File: src/rtl/icache_pkg.sv
// Shared instruction-cache geometry and refill FSM state encoding.
// Used by both the cache array and the refill unit so line geometry stays consistent.
package icache_pkg;

    localparam int ADDR_W         = 32;
    localparam int WORD_W         = 32;
    localparam int WORDS_PER_LINE = 4;
    localparam int LINE_W         = WORD_W * WORDS_PER_LINE;
    localparam int OFFSET_BITS    = 4;
    localparam int INDEX_BITS     = 3;
    localparam int TAG_BITS       = 25;

    localparam logic [1:0] ST_IDLE = 2'd0;
    localparam logic [1:0] ST_REQ  = 2'd1;
    localparam logic [1:0] ST_WAIT = 2'd2;
    localparam logic [1:0] ST_FILL = 2'd3;

endpackage

File: src/rtl/icache_line_assembler.sv
// Line assembly buffer: one word written per cycle into a selected slot; o_line_nxt shows
// the buffer with this cycle's write already merged, so the final word can be captured same-edge.
module icache_line_assembler #(
    parameter int WORD_W = icache_pkg::WORD_W,
    parameter int WORDS  = icache_pkg::WORDS_PER_LINE,
    parameter int SLOT_W = (WORDS > 1) ? $clog2(WORDS) : 1
) (
    input  logic                      i_clk,
    input  logic                      i_rst,
    input  logic                      i_clr,
    input  logic                      i_we,
    input  logic [SLOT_W-1:0]         i_slot,
    input  logic [WORD_W-1:0]         i_wdat,
    output logic [WORD_W*WORDS-1:0]   o_line_nxt
);

    logic [WORD_W*WORDS-1:0] r_line;
    logic [WORD_W*WORDS-1:0] w_line_nxt;

    always_comb begin
        w_line_nxt = r_line;
        for (int k = 0; k < WORDS; k++) begin
            if (i_we && (i_slot == SLOT_W'(k))) begin
                w_line_nxt[k*WORD_W +: WORD_W] = i_wdat;
            end
        end
    end

    always_ff @(posedge i_clk or posedge i_rst) begin
        if (i_rst) begin
            r_line <= '0;
        end else if (i_clr) begin
            r_line <= '0;
        end else begin
            r_line <= w_line_nxt;
        end
    end

    assign o_line_nxt = w_line_nxt;

endmodule

File: src/rtl/icache_refill_unit.sv
// I-cache miss refill: fetches a line word by word (one outstanding read, unbounded latency)
// and presents it with a one-cycle fill strobe; FILL lands 2*WORDS_PER_LINE+1 cycles after the miss at 1-cycle memory.
module icache_refill_unit #(
    parameter int ADDR_W         = icache_pkg::ADDR_W,
    parameter int WORD_W         = icache_pkg::WORD_W,
    parameter int WORDS_PER_LINE = icache_pkg::WORDS_PER_LINE
) (
    input  logic                             CLK,
    input  logic                             RST,
    input  logic                             miss_req,
    input  logic [ADDR_W-1:0]                miss_addr,
    output logic                             busy,
    output logic                             mem_rd_en,
    output logic [ADDR_W-1:0]                mem_addr,
    input  logic                             mem_rd_valid,
    input  logic [WORD_W-1:0]                mem_rd_data,
    output logic                             fill_valid,
    output logic [ADDR_W-1:0]                fill_addr,
    output logic [WORD_W*WORDS_PER_LINE-1:0] fill_line
);

    import icache_pkg::*;

    localparam int LW      = WORD_W * WORDS_PER_LINE;
    localparam int CW      = (WORDS_PER_LINE > 1) ? $clog2(WORDS_PER_LINE) : 1;
    localparam int BYTE_SH = $clog2(WORD_W / 8);
    localparam int OFF_W   = $clog2(WORDS_PER_LINE * WORD_W / 8);
    localparam logic [CW-1:0]     LAST_SLOT = CW'(WORDS_PER_LINE - 1);
    localparam logic [ADDR_W-1:0] OFF_MASK  = ADDR_W'((1 << OFF_W) - 1);

    logic [1:0]        r_state;
    logic [CW-1:0]     r_cnt;
    logic [ADDR_W-1:0] r_base;
    logic [ADDR_W-1:0] r_fill_addr;
    logic [LW-1:0]     r_fill_line;
    logic [LW-1:0]     w_line_nxt;
    logic              w_capture;
    logic              w_wr;

    assign w_capture = (r_state == ST_IDLE) && miss_req;
    assign w_wr      = (r_state == ST_WAIT) && mem_rd_valid;

    icache_line_assembler #(
        .WORD_W (WORD_W),
        .WORDS  (WORDS_PER_LINE),
        .SLOT_W (CW)
    ) u_asm (
        .i_clk      (CLK),
        .i_rst      (RST),
        .i_clr      (w_capture),
        .i_we       (w_wr),
        .i_slot     (r_cnt),
        .i_wdat     (mem_rd_data),
        .o_line_nxt (w_line_nxt)
    );

    // fill_line/fill_addr load on the edge entering FILL so they are valid alongside fill_valid
    always_ff @(posedge CLK or posedge RST) begin
        if (RST) begin
            r_state     <= ST_IDLE;
            r_cnt       <= '0;
            r_base      <= '0;
            r_fill_addr <= '0;
            r_fill_line <= '0;
        end else begin
            case (r_state)
                ST_IDLE: begin
                    if (miss_req) begin
                        r_base  <= miss_addr & ~OFF_MASK;
                        r_cnt   <= '0;
                        r_state <= ST_REQ;
                    end
                end
                ST_REQ: begin
                    r_state <= ST_WAIT;
                end
                ST_WAIT: begin
                    if (mem_rd_valid) begin
                        if (r_cnt == LAST_SLOT) begin
                            r_fill_line <= w_line_nxt;
                            r_fill_addr <= r_base;
                            r_state     <= ST_FILL;
                        end else begin
                            r_cnt   <= r_cnt + CW'(1);
                            r_state <= ST_REQ;
                        end
                    end
                end
                ST_FILL: begin
                    r_state <= ST_IDLE;
                end
                default: begin
                    r_state <= ST_IDLE;
                end
            endcase
        end
    end

    assign busy       = (r_state != ST_IDLE);
    assign mem_rd_en  = (r_state == ST_REQ);
    assign mem_addr   = r_base + (ADDR_W'(r_cnt) << BYTE_SH);
    assign fill_valid = (r_state == ST_FILL);
    assign fill_addr  = r_fill_addr;
    assign fill_line  = r_fill_line;

endmodule

File: config.mk
export PLATFORM = asap7
export DESIGN_NAME = icache_refill_unit
export DESIGN_NICKNAME = d
export VERILOG_FILES = /design/src/rtl/icache_pkg.sv /design/src/rtl/icache_line_assembler.sv /design/src/rtl/icache_refill_unit.sv
export SDC_FILE = /design/constraint.sdc
export NUM_CORES = 1
export LEC_CHECK = 0
export ABC_AREA = 1
export BUFFER_PORTS_ARGS = -buffer_cell BUFx2_ASAP7_75t_R
export CAP_MARGIN = 20
export CORE_MARGIN = 1.5
export CORE_UTILIZATION = 52
export CORNER = BC
export DETAILED_ROUTE_END_ITERATION = 10
export HOLD_SLACK_MARGIN = 15.0
export PLACE_DENSITY = 0.75
export SLEW_MARGIN = 20
export SYNTH_ARGS = -nofsm -noshare
export SYNTH_HDL_FRONTEND = slang
export SYNTH_SLANG_ARGS = --single-unit
File: constraint.sdc
# times in ps, capacitances in fF
create_clock -name CLK -period 612 [get_ports CLK]
set_input_delay 122.4 -clock CLK [delete_from_list [all_inputs] [get_ports CLK]]
set_output_delay 122.4 -clock CLK [all_outputs]
set_load 2 [all_outputs]
* Word-level counts from Yosys, hierarchy flattened *
Index checks and enable logic that the tools add are counted.

storage, ports and cells
  bits in latches = 0
  output and inout bits = 195
  word-level logic and storage cells = 44
  bits in writable memories = 0
  memory bits (read-only) = 0
  memories = 0
  register bits after elaboration = 316

cells by class
  $mul = 0
  bitwise operators = 0
  magnitude comparators = 0
  add/subtract/negate cells = 2
  div/mod/pow operators = 0
  equal/unequal tests = 9
  reduce and logical (&&, ||, !) cells = 14
  shifts and indexed selects = 0
  mux-type cells = 13

operators with widths
  operator                                             number
  two-way mux 128 bit                                  1
  two-way mux 32 bit                                   4
  adder 32 x 4 -> 32 bit                               1
  two-way mux 2 bit                                    6
  equality test 2 bit, second input constant           4
  case mux 2 bit (4 select lines)                      1
  logical AND 1 bit                                    6
  inequality test 2 bit, second input constant         3
  equality test 2 x 1 -> 1 bit, second input constant  2
  zero test 2 bit                                      2
  case mux 2 bit (2 select lines)                      1
  AND reduction 2 bit                                  2
  AND reduction 4 bit                                  1
  nonzero test 2 bit                                   2
  AND reduction 3 bit                                  1
  adder 2 x 1 -> 2 bit, second input constant          1

* Depth between registers and ports, before layout *
Gate-level depths: netlist of run 1.

  depth in word-level cells = 5
  gate-level depth with buffers = 8

* Modules after synthesis *
Synthesis of run 1 repeated with hierarchy kept, for this count alone.

second synthesis, totals
  cells, all modules = 1,997
  area total of the unflattened synthesis = 269.482 µm²

by module, submodules not included
  module                 area each (µm²)  instances  seq. area each (µm²)  cells an instance
  icache_refill_unit     150.611          1          71.267                1,157
  icache_line_assembler  118.871          1          48.522                840

* Worst setup path after synthesis of run 1 *
OpenSTA, ideal clock, no wires.

  path kind = input to register
  start = input mem_rd_valid
  end = register r_fill_line[10] (netlist: fill_line[10])
  arrival time = 228.2 ps
  setup slack = 368.9 ps
  setup time = 14.9 ps
  stages on the path = 6
  required time = 597.1 ps
  cell sequence = NAND3x2 NOR2x2 BUFx2 BUFx4 OAI21x1 NAND2x1

between the ends
  cells in the longest elaborated chain, start to end = 3
  elaborated cells on any way between the ends = 4

ends and longest elaborated chain
  item                    line                         RTL
  start: declaration      icache_refill_unit.sv:15     input logic mem_rd_valid,
  logical AND 1 bit       icache_refill_unit.sv:41     assign w_wr = (r_state == ST_WAIT) && mem_rd_valid;
  logical AND 1 bit       icache_line_assembler.sv:23  if (i_we && (i_slot == SLOT_W'(k))) begin
  two-way mux 32 bit      icache_line_assembler.sv:23
  end signal: assignment  icache_refill_unit.sv:80     r_fill_line <= w_line_nxt;
  end: declaration        icache_refill_unit.sv:35     logic [LW-1:0] r_fill_line;

Parallel ways exist; a longest one is shown, timed or not.
A chain may end at the register's enable or synchronous reset.

* Worst setup path in the final report of run 1 *
  start = register r_state[0]
  end = register r_fill_line[65] (netlist: fill_line[65])

between the ends
  cells in the longest elaborated chain, start to end = 4
  elaborated cells on any way between the ends = 5

ends and longest elaborated chain
  item                      line                                                RTL
  start: declaration        icache_refill_unit.sv:31                            logic [1:0] r_state;
  start signal: assignment  icache_refill_unit.sv:60                            r_state <= ST_IDLE;
  start signal: assignment  icache_refill_unit.sv:71                            r_state <= ST_REQ;
  start signal: assignment  icache_refill_unit.sv:75                            r_state <= ST_WAIT;
  equality test 2 bit (*)   icache_refill_unit.sv:41, icache_refill_unit.sv:66
  logical AND 1 bit         icache_refill_unit.sv:41
  logical AND 1 bit         icache_line_assembler.sv:23
  two-way mux 32 bit        icache_line_assembler.sv:23

Every way passes the cells marked *; elsewhere a longest branch is shown, timed or not.

==> results.sh, run 1 <==
export IMPL_rrSetupSlack_ps=241
export IMPL_die_h_um=23.1
export IMPL_clk_pin_slew_ps=12
export IMPL_drv_cap=0
export IMPL_vias_per_cell=6.85
export IMPL_synth_seq_cells=284
export IMPL_h_tree_depth=2
export IMPL_post_cts_setup_buffers=0
export IMPL_cts_sinks=284
export IMPL_cts_tree="built"
export IMPL_start_util=0.530
export IMPL_gp_congestion=0.576
export IMPL_grt_start_max_net_pins=114
export IMPL_worstMarginPinSlew_ps=228
export IMPL_max_stage_delay_ps=71
export IMPL_grt_pass1_vias=13000
export IMPL_clock_path_buffers=3
export IMPL_gr_usage_all_layers=0.101
export IMPL_powerDensity_nw_per_um2=9110
export IMPL_clkLatencyLatePin_ps=72
export IMPL_cp_required_ps=666
export IMPL_synth_seq_area_share=0.515
export IMPL_fillerInstances=2102
export IMPL_p_leak_nw=130
export IMPL_core_area_um2=395
export IMPL_die_width_um=23.1
export IMPL_worstPathMaxFanout=69
export IMPL_syn_inst=1393
export IMPL_ir_worst_vdd_v=0.00330
export IMPL_finalSetupTns_ps=0
export IMPL_ant_nets=0
export IMPL_wl_m4_um=562
export IMPL_first_pass_iters=4
export IMPL_cp_arrival_ps=425
export IMPL_drt_iter0_drc=272
export IMPL_hpwlAfterDp_um=3020
export IMPL_overflow=0
export IMPL_synthesis_area_um2=209
export IMPL_cts_made_buffers=35
export IMPL_drv_slew=0
export IMPL_hold_class="reg -> reg"
export IMPL_drive_gt1_frac=0.233
export IMPL_route_detailed_drc=0
export IMPL_finalHoldViolations=0
export IMPL_rsz0062_at_grt="false"
export IMPL_endpoint_kind="flop"
export IMPL_insertedDiodeCount=0
export IMPL_worst_setup_path_type="reg -> reg"
export IMPL_cts_hold_fix_buffers=0
export IMPL_ys_warn_count=1
export IMPL_crit_path_start_kind="flop"
export IMPL_min_period_ps=371
export IMPL_relSlewSlack=0.289
export IMPL_num_vias=14000
export IMPL_whs_ps=38.1
export IMPL_std_cell_rows=73
export IMPL_status="finished, final reports clean"
export IMPL_finalClockSkew_ps=4.93
export IMPL_dieArea_um2=532
export IMPL_routed_wl_um=4510
export IMPL_max_clock_freq_mhz=2700
export IMPL_ios=263
export IMPL_grt_pass1_wl_um=7070
export IMPL_wl_m2_um=1650
export IMPL_dr_wl_m3_um=2130
export IMPL_port_buffers=252
export IMPL_cp_cell_sequence="NAND2x2 -> NOR2x2 -> BUFx6f -> AOI21x1 -> OAI21x1 -> NAND2x1"
export IMPL_period_share=0.606
export IMPL_cpMaxStageDelayCell="DFFASRHQNx1"
export IMPL_r2r_cells=6
export IMPL_cts_root_buf="BUFx4"
export IMPL_avgSynthCellArea_um2=0.150
export IMPL_syn_to_final_growth_pct=18.3
export IMPL_wl_per_cell_um=2.20
export IMPL_yosysUniqueCellTypes=23
export IMPL_ctsResizeCount=0
export IMPL_setup_viol=0
export IMPL_nNetsFinal=1948
export IMPL_hold_path_depth=1
## cells in the mapped netlist
master         n  area, um2
TIELOx1        1     0.0437
INVx4          1     0.0875
AOI21x1       96       11.2
TIEHIx1        1     0.0437
OA211x2        1      0.117
AND2x2         1     0.0875
BUFx6f         1      0.146
NAND3x2        1      0.292
NAND2x1      129       11.3
INVx2          6      0.350
NOR2x2         3      0.437
NAND2x2        2      0.292
INVx3          1     0.0729
BUFx2         83       6.05
INVx1        219       9.58
BUFx4          1      0.102
NOR3x1        96       15.4
OAI21x1      129       15.0
OA21x2        96       9.80
AO21x1       154       13.5
BUFx3         24       2.10
NOR2x1        63       5.51
DFFASRHQNx1  284        108
## cells in the final DEF (no fill, tap or decap), types with 2 or more instances in the layout
master / n
NAND2x2: 2
TIELOx1: 6
NOR2x1: 62
NAND2x1: 129
NOR2x2: 4
INVx4: 2
BUFx2: 261
INVx1: 218
OA21x2: 96
DFFASRHQNx1: 284
INVx2: 6
OAI21x1: 129
TIEHIx1: 284
BUFx4: 5
NOR3x1: 96
BUFx8: 43
BUFx6f: 6
BUFx3: 12
AO21x1: 154
AOI21x1: 96
## logic make-up (layout without fill, tap and decap cells)
family / count (synthesis) / in the layout / synth area share
AOI/OAI and AO/OA: 476 / 476 / 0.237
buffers and inverters: 336 / 557 / 0.0884
DFF: 284 / 284 / 0.515
other: 2 / 290 / 0.000418
and+or+nand+nor: 295 / 295 / 0.159
## area by class of cell
type	instances	area, um2	area share
multi-input combinational	771	83.0	0.335
clock inverter	1	0.0875	0.000354
clock buffer	58	8.92	0.0361
tap	146	4.26	0.0172
timing repair buffer	271	20.6	0.0833
inverter	227	10.1	0.0410
sequential	284	108	0.435
tie	290	12.7	0.0513
## sequential cells by signal, summed over array words and instances (netlist names)
register      count
fill_line       128
u_asm.r_line     96
fill_addr        28
r_base           28
r_cnt             2
r_state           2
## path summary, 6_finish.rpt
path | startpoint | end
max reg2reg | r_state[0] | fill_line[65]
min | fill_line[116] | fill_line[116]
max in group asynchronous | RST | u_asm.r_line[65]
min in group asynchronous | RST | fill_line[97]
min reg2reg | fill_line[116] | fill_line[116]
max | r_state[0] | fill_line[65]
## power by group
part | internal, mW | switching, mW | total, mW
combinational | 0.271 | 0.499 | 0.770
sequential | 0.780 | 0.0906 | 0.871
clock | 0.364 | 0.249 | 0.614
total | 1.42 | 0.839 | 2.25
## per-stage QoR
stage	worst slack, ps	power, mW	cells	cell area [um2]	util
after floorplan	223	1.51	1681	222	-
after global placement	230	1.65	1988	238	0.603
after detailed placement	227	1.66	1988	238	0.603
after CTS	274	2.26	2047	247	0.626
after global routing	239	2.33	2048	247	0.626
final	241	2.25	2048	247	0.626
## worst max-delay path, delay by kind of cell, from the launching register on
kind                   cells  cell delay [ps]
AND/OR/NAND/NOR            3              107
buffers and inverters      1               48
flip-flops                 1               71
AO/OA/AOI/OAI              2               43
## routing by layer
layer | share of wire | vias to the layer above | GRT usage
M5 | 0.036 | 0 | 0.0266
M4 | 0.12 | 191 | 0.0444
M1 | - | 5118 | -
M2 | 0.37 | 7816 | 0.236
M6 | 0 | 0 | 0
M7 | 0 | - | 0
M3 | 0.47 | 903 | 0.194
No activity file was read; power rests on OpenSTA's default activity.
==> run 2: changes to the inputs <==
--- a/config.mk
+++ b/config.mk
@@ -9,11 +9,11 @@
 export BUFFER_PORTS_ARGS = -buffer_cell BUFx2_ASAP7_75t_R
 export CAP_MARGIN = 20
 export CORE_MARGIN = 1.5
-export CORE_UTILIZATION = 52
+export CORE_UTILIZATION = 57
 export CORNER = BC
 export DETAILED_ROUTE_END_ITERATION = 10
 export HOLD_SLACK_MARGIN = 15.0
-export PLACE_DENSITY = 0.75
+export PLACE_DENSITY = 0.79
 export SLEW_MARGIN = 20
 export SYNTH_ARGS = -nofsm -noshare
 export SYNTH_HDL_FRONTEND = slang
==> constraint.sdc (replaced) <==
# times in ps, capacitances in fF
create_clock -name CLK -period 370 [get_ports CLK]
set_input_delay 74 -clock CLK [delete_from_list [all_inputs] [get_ports CLK]]
set_output_delay 74 -clock CLK [all_outputs]
set_load 2 [all_outputs]
==> results.sh, run 2 (synthesis results as in run 1) <==
export IMPL_status="finished, final reports clean"
export IMPL_cp_required_ps=423
export IMPL_p_leak_nw=133
export IMPL_drt_iter0_drc=298
export IMPL_die_h_um=22.2
export IMPL_clock_path_buffers=3
export IMPL_power_switching_mw=1.39
export IMPL_wl_m2_um=1520
export IMPL_crit_start="r_state[0]"
export IMPL_die_width_um=22.2
export IMPL_cp_arrival_ps=323
export IMPL_endpoint_kind="flop"
export IMPL_h_tree_depth=2
export IMPL_clkLatencyLatePin_ps=70
export IMPL_grt_start_max_net_pins=97
export IMPL_rsz0062_at_grt="false"
export IMPL_overflow=0
export IMPL_insertedDiodeCount=0
export IMPL_finalHoldViolations=0
export IMPL_setup_viol=0
export IMPL_largest_register_ffs=128
export IMPL_hpwlAfterDp_um=2970
export IMPL_route_detailed_drc=0
export IMPL_gp_congestion=0.568
export IMPL_gr_usage_all_layers=0.109
export IMPL_final_common_cell="BUFx2"
export IMPL_switching_share=0.375
export IMPL_start_util=0.579
export IMPL_layout_cells_non_filler=2091
export IMPL_timing_rr_start="r_state[0]"
export IMPL_nNetsFinal=1999
export IMPL_ctsResizeCount=0
export IMPL_clk_pin_slew_ps=12
export IMPL_stdcell_area_um2=251
export IMPL_cpMaxStageDelayCell="DFFASRHQNx1"
export IMPL_drv_cap=0
export IMPL_drive_gt1_frac=0.253
export IMPL_dieArea_um2=491
export IMPL_relSlewSlack=0.366
export IMPL_finalSetupTns_ps=0
export IMPL_total_power_mw=3.69
export IMPL_min_period_ps=270
export IMPL_cts_tree="built"
export IMPL_cts_made_buffers=34
export IMPL_wl_m4_um=626
export IMPL_ios=263
export IMPL_powerDensity_nw_per_um2=14700
export IMPL_cp_cell_sequence="NAND2x2 -> NOR2x2 -> BUFx6f -> AOI21x1 -> OAI21x1 -> NAND2x1"
export IMPL_wl_per_cell_um=2.13
export IMPL_worst_setup_path_type="reg -> reg"
export IMPL_finalClockSkew_ps=4.89
export IMPL_worstMarginPinSlew_ps=203
export IMPL_max_clock_freq_mhz=3710
export IMPL_ir_worst_vdd_v=0.00744
export IMPL_routed_wl_um=4460
export IMPL_hold_class="in -> reg"
export IMPL_clockPowerShare=0.261
export IMPL_vias_per_cell=6.90
export IMPL_dp_slack_ps=121
export IMPL_rr_endpoint="fill_line[14]"
export IMPL_port_buffers=252
export IMPL_dr_wl_m3_um=2180
export IMPL_std_cell_rows=70
export IMPL_grt_pass1_wl_um=7050
export IMPL_period_share=0.729
export IMPL_placed_cells=1990
export IMPL_drv_slew=0
export IMPL_grt_pass1_vias=13300
export IMPL_core_area_um2=361
export IMPL_crit_path_start_kind="flop"
export IMPL_pwr_share_seq=0.390
export IMPL_syn_to_final_growth_pct=19.8
export IMPL_comb_power_share=0.348
export IMPL_max_stage_delay_ps=71
export IMPL_cts_sinks=284
export IMPL_cts_root_buf="BUFx4"
export IMPL_crit_end="fill_line[14]"
export IMPL_first_pass_iters=4
export IMPL_worstPathMaxFanout=63
export IMPL_r2r_cells=6
export IMPL_internal_power_mw=2.31
export IMPL_rrSetupSlack_ps=100
export IMPL_place_area_um2=239
export IMPL_setup_ws_ps=100
export IMPL_num_vias=14400
export IMPL_layout_common_cells="308 x BUFx2, 284 x DFFASRHQNx1, 284 x TIEHIx1, 218 x INVx1, 154 x AO21x1"
export IMPL_ant_nets=0
run 2: cell types whose count changed in the layout (fill, tap and decap cells not counted):
cell     previous run  this run
BUFx6f              6        14
INVx4               2         1
BUFx8              43        39
BUFx2             261       308
BUFx16f             1         0
run 2: power groups by stage:
stage               clock, mW  sequential (mW)  combinational, mW
global placement            0             1.46               1.26
CTS                     0.971             1.44               1.29
detailed placement          0             1.46               1.27
finish                  0.965             1.44               1.29
floorplan                   0             1.45               1.05
global route             1.01             1.45               1.34
run 2: final cells by class:
type,count,area [um2]
tap,140,4.08
inverter,227,10.1
sequential,284,108
timing repair buffer,323,24.7
tie,290,12.7
clock buffer,56,8.37
multi-input combinational,771,83.0
fill,1846,111
run 2: critical path, delay by kind of cell (launching register included):
| family | cells | cell delay, ps |
|---|---|---|
| AO/OA/AOI/OAI | 2 | 42 |
| flip-flops | 1 | 71 |
| buffers and inverters | 1 | 26 |
| AND/OR/NAND/NOR | 3 | 59 |
run 2: worst min-delay path by stage:
stage                               start  cells after the start        endpoint  slack, ps
final                     mem_rd_data[24]                      3  fill_line[120]         19
after global routing       mem_rd_data[3]                      3   fill_line[99]         15
after CTS                  mem_rd_data[5]                      3  fill_line[101]         15
after detailed placement   fill_line[118]                      1  fill_line[118]         38
after global placement     fill_line[116]                      1  fill_line[116]         38
after floorplan            fill_line[100]                      1  fill_line[100]         37
run 2: repair_timing:
action                                 4_1_cts  5_1_grt
hold buffers                                31       14
setup buffers                                0        0
endpoints found under the hold margin       31       14
run 2: stage by stage:
step | hold WS (ps) | utilization
CTS | 15.0 | 0.691
detailed placement | 38.1 | 0.662
floorplan | 36.9 | -
global placement | 37.8 | 0.662
finish | 19.3 | 0.694
global route | 15.1 | 0.694
run 2: layer usage:
layer | part of all wire | track usage | vias up
M7 | 0 | 0 | -
M6 | 0 | 0 | 0
M5 | 0.031 | 0.0225 | 0
M4 | 0.14 | 0.0523 | 167
M3 | 0.49 | 0.216 | 1009
M2 | 0.34 | 0.248 | 8036
M1 | - | - | 5218
==> run 3: changes to the inputs <==
==> constraint.sdc (replaced) <==
# times in ps, capacitances in fF
create_clock -name CLK -period 265 [get_ports CLK]
set_input_delay 53 -clock CLK [delete_from_list [all_inputs] [get_ports CLK]]
set_output_delay 53 -clock CLK [all_outputs]
set_load 2 [all_outputs]
==> results.sh, run 3 (synthesis results as in run 1) <==
export IMPL_route_detailed_drc=0
export IMPL_worstPathMaxFanout=47
export IMPL_cp_required_ps=319
export IMPL_core_area_um2=361
export IMPL_grt_pass1_vias=14200
export IMPL_final_util=0.720
export IMPL_period_share=0.950
export IMPL_power_switching_mw=1.98
export IMPL_overflow=0
export IMPL_hpwlAfterDp_um=3160
export IMPL_max_stage_delay_ps=72
export IMPL_cts_tree="built"
export IMPL_layout_common_cells="398 x BUFx2, 284 x DFFASRHQNx1, 284 x TIEHIx1, 218 x INVx1, 154 x AO21x1"
export IMPL_dieArea_um2=491
export IMPL_hold_path_depth=4
export IMPL_worst_setup_path_type="reg -> reg"
export IMPL_gp_congestion=0.581
export IMPL_p_leak_nw=140
export IMPL_finalClockSkew_ps=4.79
export IMPL_crit_path_start_kind="flop"
export IMPL_cts_sinks=284
export IMPL_largest_register_ffs=128
export IMPL_die_width_um=22.2
export IMPL_std_cell_rows=70
export IMPL_die_h_um=22.2
export IMPL_cpMaxStageDelayCell="DFFASRHQNx1"
export IMPL_finalSetupTns_ps=0
export IMPL_drv_cap=0
export IMPL_rsz0062_at_grt="false"
export IMPL_dr_wl_m3_um=2290
export IMPL_cts_root_buf="BUFx4"
export IMPL_finalHoldViolations=0
export IMPL_clk_pin_slew_ps=12
export IMPL_switching_share=0.377
export IMPL_port_buffers=252
export IMPL_wl_per_cell_um=2.14
export IMPL_total_power_mw=5.24
export IMPL_nNetsFinal=2107
export IMPL_ir_worst_vdd_v=0.00745
export IMPL_endpoint_kind="flop"
export IMPL_internal_power_mw=3.27
export IMPL_comb_power_share=0.362
export IMPL_drt_iter0_drc=297
export IMPL_crit_start="r_state[0]"
export IMPL_pwr_share_seq=0.384
export IMPL_hold_class="in -> reg"
export IMPL_relSlewSlack=0.416
export IMPL_gr_usage_all_layers=0.114
export IMPL_drive_gt1_frac=0.293
export IMPL_setup_viol=0
export IMPL_grt_start_max_net_pins=97
export IMPL_grt_pass1_wl_um=7380
export IMPL_h_tree_depth=2
export IMPL_hp_start="miss_addr[8]"
export IMPL_final_common_cell="BUFx2"
export IMPL_vias_per_cell=6.81
export IMPL_cp_cell_sequence="NAND2x2 -> NOR2x2 -> BUFx24 -> AOI21x1 -> OAI21x1 -> NAND2x1"
export IMPL_routed_wl_um=4700
export IMPL_worstMarginPinSlew_ps=187
export IMPL_ios=263
export IMPL_ant_nets=0
export IMPL_num_vias=15000
export IMPL_insertedDiodeCount=0
export IMPL_timing_rr_start="r_state[0]"
export IMPL_first_pass_iters=4
export IMPL_max_clock_freq_mhz=3970
export IMPL_wl_m4_um=715
export IMPL_cts_made_buffers=34
export IMPL_drv_slew=0
export IMPL_clock_path_buffers=3
export IMPL_wl_m2_um=1540
export IMPL_start_util=0.579
export IMPL_status="finished, final reports clean"
export IMPL_min_period_ps=252
export IMPL_syn_to_final_growth_pct=24.3
export IMPL_clkLatencyLatePin_ps=71
export IMPL_fillerInstances=1767
export IMPL_post_cts_setup_buffers=0
export IMPL_r2r_cells=6
export IMPL_cp_arrival_ps=305
export IMPL_powerDensity_nw_per_um2=20200
export IMPL_clockPowerShare=0.253
## run 3: cell count changes in the layout (fill, tap and decap cells not counted), sizes merged
cell / before / now
BUF: 379 / 487
INV: 227 / 229
## run 3: final timing paths
kind	slack (ps)	to
setup / recovery	13	fill_line[82]
max in group asynchronous	141	fill_line[116]
hold reg to reg	38	fill_line[107]
setup reg to reg	13	fill_line[82]
hold / removal	19	r_base[8]
min in group asynchronous	24	u_asm.r_line[43]
## run 3: final cells by class
class                   instances  area [um2]  area share
clock buffers                  56        8.06      0.0310
clock inverters                 2       0.175    0.000673
inverters                     227        10.1      0.0390
multi-input cells             771        83.0       0.319
flip-flops and latches        284         108       0.414
well taps                     140        4.08      0.0157
tie cells                     290        12.7      0.0488
repair buffers                431        34.2       0.132
## run 3: worst max-delay path, delay by kind of cell, from the launching register on
kind | cells | cell delay (ps)
AO/OA/AOI/OAI | 2 | 34
buffers and inverters | 1 | 32
flip-flops | 1 | 72
AND/OR/NAND/NOR | 3 | 65
## run 3: per-layer routing
metal | vias up | global-route usage | share of wire
M1 | 5436 | - | -
M2 | 8243 | 0.257 | 0.33
M3 | 1112 | 0.228 | 0.49
M4 | 195 | 0.0550 | 0.15
M5 | 0 | 0.0250 | 0.034
M6 | 0 | 0 | 0
M7 | - | 0 | 0
## run 3: timing repair
| item | in CTS | in global routing |
|---|---|---|
| endpoints found under the hold margin | 111 | 10 |
| gates resized for setup | 0 | 0 |
| hold buffers | 122 | 10 |
## run 3: per-stage QoR
stage | hold slack, ps | worst slack, ps | cells | cell area (um2)
6_report | 18.7 | 13.2 | 2201 | 260
5_1_grt | 15.0 | 11.4 | 2201 | 260
4_1_cts | 15.4 | 25.5 | 2191 | 259
3_5_place_dp | 38.1 | 37.2 | 2011 | 242
3_3_place_gp | 37.7 | 39.9 | 2011 | 242
2_1_floorplan | 36.9 | 37.7 | 1681 | 222
## run 3: power by group through the flow
stage | Sequential, mW | Combinational [mW] | Clock (mW)
6_report | 2.02 | 1.90 | 1.33
5_1_grt | 2.03 | 1.99 | 1.39
4_1_cts | 2.01 | 1.89 | 1.33
3_5_place_dp | 2.04 | 1.85 | 0
3_3_place_gp | 2.04 | 1.83 | 0
2_1_floorplan | 2.01 | 1.47 | 0
